==> config.mk <==
export PLATFORM = asap7
export DESIGN_NAME = prog_clk_divider
export DESIGN_NICKNAME = d
export VERILOG_FILES = /design/src/rtl/prog_clk_divider.sv
export SDC_FILE = /design/constraint.sdc
export NUM_CORES = 1
export LEC_CHECK = 0
export BUFFER_PORTS_ARGS = -buffer_cell BUFx2_ASAP7_75t_R
export CAP_MARGIN = 40
export CORE_ASPECT_RATIO = 1.4
export CORE_UTILIZATION = 66
export CORNER = BC
export DETAILED_ROUTE_END_ITERATION = 16
export PLACE_DENSITY = 0.95
export SLEW_MARGIN = 20
export SYNTH_ARGS = -nofsm -noshare
export SYNTH_HDL_FRONTEND = slang
export SYNTH_SLANG_ARGS = --single-unit
==> constraint.sdc <==
# times in ps, capacitances in fF
create_clock -name clk -period 680 [get_ports clk]
set_input_delay 0 -clock clk [delete_from_list [all_inputs] [get_ports clk]]
set_output_delay 0 -clock clk [all_outputs]
set_load 1 [all_outputs]
==> src/rtl/prog_clk_divider.sv <==
// -----------------------------------------------------------------------------
// prog_clk_divider
//
// Runtime-programmable clock divider and tick generator. A divisor N gives a
// registered divided_clk with period N clk cycles: ceil(N/2) cycles high, then
// floor(N/2) cycles low. Odd and even N are both supported. A new divisor is
// held as "pending" and only takes effect at a period boundary. This keeps the
// output free of glitches, runt pulses and mixed-length periods.
//
// Optional feature (compile-time macro CLK_DIV_PERIOD_CNT_EN):
//   When defined, adds output period_cnt, a 16-bit wrapping count of the
//   periods started. It steps together with every tick, resets to 0 and is not
//   cleared on entry to IDLE. When undefined, the port and counter are absent.
//
// Parameters
//   CNT_W        width of the divisor and of the phase counter
//   DEFAULT_DIV  divisor active after reset (>= 2, < 2**CNT_W)
//
// Ports
//   clk          system clock
//   rst          asynchronous, active-high reset
//   en           run request; a new period only starts while en is high
//   div_wr       one-cycle write strobe for div_in
//   div_in       requested divisor N
//   divided_clk  divided output (registered)
//   tick         one-cycle pulse in the first cycle of every period
//   div_busy     a written divisor is pending and not yet active
//   div_err      one-cycle pulse after a rejected write (div_in < 2)
//   state_dbg    current FSM state (0 = IDLE, 1 = HIGH, 2 = LOW), for debug
//   period_cnt   count of started periods (only with CLK_DIV_PERIOD_CNT_EN)
//
// Handshake: div_wr is a plain strobe and has no ready. Any write with
// div_in >= 2 is accepted on the edge where it is sampled. div_busy then stays
// high until a period start consumes the pending value. A later write
// overwrites the pending value.
// -----------------------------------------------------------------------------
module prog_clk_divider #(
    parameter int CNT_W       = 16,
    parameter int DEFAULT_DIV = 10
) (
    input  logic             clk,
    input  logic             rst,
    input  logic             en,
    input  logic             div_wr,
    input  logic [CNT_W-1:0] div_in,
    output logic             divided_clk,
    output logic             tick,
    output logic             div_busy,
    output logic             div_err,
    output logic [1:0]       state_dbg
`ifdef CLK_DIV_PERIOD_CNT_EN
    ,
    output logic [15:0]      period_cnt
`endif
);

    typedef enum logic [1:0] {
        IDLE = 2'd0,
        HIGH = 2'd1,
        LOW  = 2'd2
    } state_t;

    localparam logic [CNT_W-1:0] DEF_DIV = CNT_W'(DEFAULT_DIV);
    localparam logic [CNT_W-1:0] MIN_DIV = CNT_W'(2);
    localparam logic [CNT_W-1:0] ONE     = CNT_W'(1);

    // Registered state
    state_t           state_q;
    logic [CNT_W-1:0] cnt_q;
    logic             dclk_q;
    logic             tick_q;
    logic [CNT_W-1:0] active_q;
    logic [CNT_W-1:0] pend_q;
    logic             pvalid_q;
    logic             err_q;
    // en sampled on the previous edge. Leaving IDLE uses this copy, so a
    // request seen at edge k starts the first period at edge k+1.
    logic             en_q;

    // Next-state values
    state_t           state_d;
    logic [CNT_W-1:0] cnt_d;
    logic             dclk_d;
    logic             tick_d;
    logic [CNT_W-1:0] active_d;
    logic [CNT_W-1:0] pend_d;
    logic             pvalid_d;
    logic             err_d;
    logic             start;
    logic             wr_ok;

    // Phase lengths derived from the active divisor: HI = N - N/2, LO = N/2.
    // Both are at least 1 because N >= 2 is enforced on every write.
    logic [CNT_W-1:0] lo_len;
    logic [CNT_W-1:0] hi_len;
    logic [CNT_W-1:0] hi_last;
    logic [CNT_W-1:0] lo_last;

    assign lo_len  = active_q >> 1;
    assign hi_len  = active_q - lo_len;
    assign hi_last = hi_len - ONE;
    assign lo_last = lo_len - ONE;

`ifdef CLK_DIV_PERIOD_CNT_EN
    logic [15:0] pcnt_q;
    logic [15:0] pcnt_d;
`endif

    // -------------------------------------------------------------------------
    // Next-state and output logic
    // -------------------------------------------------------------------------
    always_comb begin
        state_d  = state_q;
        cnt_d    = cnt_q;
        dclk_d   = dclk_q;
        tick_d   = 1'b0;
        active_d = active_q;
        pend_d   = pend_q;
        pvalid_d = pvalid_q;
        err_d    = 1'b0;
        start    = 1'b0;
        wr_ok    = 1'b0;

        case (state_q)
            IDLE: begin
                dclk_d = 1'b0;
                if (en_q) begin
                    start = 1'b1;
                end
            end

            HIGH: begin
                if (cnt_q == hi_last) begin
                    state_d = LOW;
                    dclk_d  = 1'b0;
                    cnt_d   = '0;
                end else begin
                    cnt_d = cnt_q + ONE;
                end
            end

            LOW: begin
                // The last LOW cycle is the period boundary. Only here can a
                // running divider stop or start its next period, so en changes
                // mid-period never shorten a pulse.
                if (cnt_q == lo_last) begin
                    if (en) begin
                        start = 1'b1;
                    end else begin
                        state_d = IDLE;
                        dclk_d  = 1'b0;
                        cnt_d   = '0;
                    end
                end else begin
                    cnt_d = cnt_q + ONE;
                end
            end

            default: begin
                state_d = IDLE;
                dclk_d  = 1'b0;
                cnt_d   = '0;
            end
        endcase

        // Period start: the pending divisor (if any) is adopted on the same
        // edge. The first HIGH phase therefore already uses the new N.
        if (start) begin
            state_d = HIGH;
            dclk_d  = 1'b1;
            tick_d  = 1'b1;
            cnt_d   = '0;
            if (pvalid_q) begin
                active_d = pend_q;
                pvalid_d = 1'b0;
            end
        end

        // This write runs after the period-start handling. A write on the
        // boundary edge therefore sees the old pending value applied first,
        // and its own value becomes pending for the next boundary.
        if (div_wr) begin
            if (div_in >= MIN_DIV) begin
                wr_ok = 1'b1;
            end else begin
                err_d = 1'b1;
            end
        end
        if (wr_ok) begin
            pend_d   = div_in;
            pvalid_d = 1'b1;
        end
    end

`ifdef CLK_DIV_PERIOD_CNT_EN
    always_comb begin
        pcnt_d = pcnt_q;
        if (start) begin
            pcnt_d = pcnt_q + 16'd1;
        end
    end
`endif

    // -------------------------------------------------------------------------
    // State register
    // -------------------------------------------------------------------------
    always_ff @(posedge clk or posedge rst) begin
        if (rst) begin
            state_q  <= IDLE;
            cnt_q    <= '0;
            dclk_q   <= 1'b0;
            tick_q   <= 1'b0;
            active_q <= DEF_DIV;
            pend_q   <= '0;
            pvalid_q <= 1'b0;
            err_q    <= 1'b0;
            en_q     <= 1'b0;
        end else begin
            state_q  <= state_d;
            cnt_q    <= cnt_d;
            dclk_q   <= dclk_d;
            tick_q   <= tick_d;
            active_q <= active_d;
            pend_q   <= pend_d;
            pvalid_q <= pvalid_d;
            err_q    <= err_d;
            en_q     <= en;
        end
    end

`ifdef CLK_DIV_PERIOD_CNT_EN
    always_ff @(posedge clk or posedge rst) begin
        if (rst) begin
            pcnt_q <= '0;
        end else begin
            pcnt_q <= pcnt_d;
        end
    end

    assign period_cnt = pcnt_q;
`endif

    assign divided_clk = dclk_q;
    assign tick        = tick_q;
    assign div_busy    = pvalid_q;
    assign div_err     = err_q;
    assign state_dbg   = state_q;

endmodule

==> results.md <==
* Post-synth cell types at 40
* Num CTS Buffers at 5
* Register area at ~21 sq um
* Synth Cell Area at about 55 sq um
* Main flop type after synthesis: DFFASRHQNx1
* Worst setup margin at 253.9 ps
* Max VDD drop at between 2000 and 2500 uV
* CTS tree: done
* Wire per inst at between 2 and 2.5 um
* Post-synthesis sequential area ratio at roughly two fifths
* Clk_skew at approximately 5.5 ps
* Die area at around 120 sq um
* Post-route ant nets at 0
* RSZ-0062 raised after global routing: false
* Fin crit share at 62.67%
* GR Overflow Total at 0
* Largest family of logic cells by synthesized area: simple AND/OR/NAND/NOR gates
* Routability cong. at 0.5810
* WP data required at 714 ps
* Max Transition Viols Final at 0
* Chip width at approximately 9.7 um
* CP startpoint kind: register
* Least-Margin Pin Slew at roughly 120 ps
* Crit path cell chain: AND4x1 -> AND5x2 -> NOR3x1 -> AO221x1 -> AND5x1 -> AND4x1 -> AO21x1 -> NAND2x2 -> OA21x2
* Fmax at between 2000 and 2500 MHz
* Gr usage total at 11.87%
* Post-CTS Setup Bufs at 0
* Final min period at about 430 ps
* Via density at 7.312
* Layout Nets at 530
* Synth Instances at between 300 and 400
* Crit Path Max Fanout at 18
* WL final at between 1000 and 1500 um
* Largest net degree at the start of global routing at 56
* Status: finished, final reports clean
* Max Root-Sink Buffers at 2
* DR vias at 4,307
* Fraction of layout cells with a size suffix above 1 at between 30% and 40%
* Clock root buffer master: BUFx2
* Pre-CTS WS at between 200 and 300 ps
* First-pass detailed-route iteration total at 4
* Die Span Y at 12.77 um
* Crit end category: register
* Peak per-stage delay on the critical path at 85 ps
* Initial core utilization at 67.75%
* # fillers at 260
* Min-delay worst type: primary input to register
* Slew Limit Headroom at between 60% and 70%
* Final Hold Fails at 0
* First-pass GRT wire length at ~1900 um
* # clock sinks at 55
* Setup TNS at 0 ps
* Worst path slowest cell: DFFASRHQNx1
* Worst EP arrival at about 460 ps
* Critical path class: register to register
* CP most frequent cell: AND4x1
* Core area at 80.74 sq um
* Post-synthesis simple-gate area fraction at approximately a quarter
* IO Port Bufs at 25
* N_diodes at 0
* Post-synthesis register bit count at between 50 and 60
* Detailed placement HPWL at 693.4 um
* Num ports at 26
* Overall power at between 0.4 and 0.5 mW
* Mean Syn Cell Area at ~0.14 sq um
* Register clock-pin slew on the reported worst setup and hold paths at between 30 and 40 ps
* Area of the multi-input gates at a little under 30 sq um
* Setup Viol. Count Final at 0
* Residual DRC at 0
* Compound-Gate Fraction of Synth Area at 18.28%
* Clock latency on the worst-skew pair at about 47 ps
* Synth async-reset ratio at 100.0%
* Lkg Pwr at 34.36 nW
* Number of max-cap violations at 0
* Yosys warnings at 1
* Starting DRC count in detailed routing at between 100 and 150
* Pwr/cell area at roughly 6400 nW/um^2
* XOR/XNOR Fraction of Synth Area at between 10% and 20%
* Post-synthesis adder-cell area fraction at 0%
* Area grow syn2layout at 18.42%
* Vias in the first global route at ~3,900
* Placement Rows at 39
* Total number of H-tree levels at 2
-- layout make-up --
cell class / count / share of cell area [%]
Clock buffer: 6 / 0.9228
Timing Repair Buffer: 96 / 11.41
Multi-Input combinational cell: 260 / 45.44
Tap cell: 78 / 3.511
Tie cell: 55 / 3.714
Inverter: 37 / 2.498
Clock inverter: 2 / 0.3151
Sequential cell: 55 / 32.19
-- critical path: cells and delay by family, from the launching register on --
kind            cells  cell delay, ps
compound gates      3             102
simple gates        6             216
flops               1              85
-- synthesized netlist by cell type (all sizes together), types with 3 or more instances --
master | n | share of area [%]
XOR2 | 12 | 3.6
OR5 | 5 | 1.1
NAND2 | 25 | 4.1
OR3 | 9 | 1.4
AO221 | 7 | 1.9
OR4 | 6 | 1.1
AND4 | 13 | 2.5
AND5 | 11 | 3.0
XNOR2 | 29 | 8.5
AND2 | 8 | 1.3
OA21 | 20 | 3.7
AND3 | 34 | 5.4
AOI21 | 15 | 3.2
OA211 | 6 | 1.3
AO21 | 28 | 4.5
AO22 | 3 | 0.72
INV | 37 | 3.0
BUF | 29 | 5.0
DFFASRHQN | 55 | 38
NOR2 | 11 | 1.9
OR2 | 5 | 0.80
-- through the flow --
stage | utilization, % | area (sq um) | cells | hold slack (ps)
after global placement | 72.44 | 58.50 | 511 | 2.630
final | 80.23 | 64.78 | 589 | 2.095
after global routing | 80.23 | 64.78 | 589 | 0.8777
after floorplan | - | 57.07 | 436 | -9.972
after detailed placement | 72.70 | 58.70 | 512 | 2.811
after CTS | 79.02 | 63.80 | 579 | 0.2191
-- power by group --
| part | switching, mW | total, mW | internal, mW |
|---|---|---|---|
| sequential | 0.0483 | 0.175 | 0.126 |
| combinational | 0.0712 | 0.178 | 0.107 |
| clock | 0.0421 | 0.0652 | 0.0231 |
| total | 0.162 | 0.418 | 0.256 |
-- cells by family (layout without fill, tap and decap cells) --
group,count (synthesis),in the layout
buffers and inverters,66,141
other,1,55
AO/OA/AOI/OAI,89,89
AND/OR/NAND/NOR,130,130
flip-flops,55,55
XOR/XNOR,41,41
-- sequential cells by signal, indices dropped and copies added, names as in the netlist --
signal	count
en_q	1
active_q	16
pend_q	16
divided_clk	1
tick	1
cnt_q	16
state_dbg	2
div_busy	1
div_err	1
-- routing by layer --
| layer | up-vias | global-route usage, % | routed length (um) |
|---|---|---|---|
| M7 | - | 0 | 0 |
| M6 | 0 | 0 | 0 |
| M5 | 0 | 4.330 | 44 |
| M4 | 47 | 2.530 | 156 |
| M3 | 452 | 27.40 | 707 |
| M2 | 2279 | 23.30 | 354 |
| M1 | 1529 | - | - |
-- path summary, 6_finish.rpt --
check / start / end / cells after the start / slack [ps]
worst min register to register: div_busy / div_busy / 1 / 39
worst max register to register: active_q[1] / active_q[14] / 9 / 254
worst max-delay path: active_q[1] / active_q[14] / 9 / 254
min in group asynchronous: rst / pend_q[14] / 6 / 11
worst min-delay path: div_in[12] / pend_q[12] / 5 / 2
max in group asynchronous: rst / active_q[1] / 7 / 600
-- layout by cell type (no fill, tap or decap), types with 3 or more instances in the layout --
cell	count
AND2x2	8
AO221x1	7
OA211x2	6
TIEHIx1	55
XOR2x2	10
INVx1	37
AO22x1	3
AND3x1	34
DFFASRHQNx1	55
OR4x1	6
OA21x2	20
AO21x1	27
AOI21x1	15
OR3x1	9
AND4x1	12
XNOR2x2	28
NOR2x1	10
OR5x1	5
BUFx2	98
NAND2x1	24
AND5x1	9
OR2x2	5
-- timing repair --
item,CTS,global route
setup endpoints to repair,0,0
hold endpoints to repair,72,32
resized for setup,0,0
hold buffers,59,9
No activity file was read; power rests on OpenSTA's default activity.
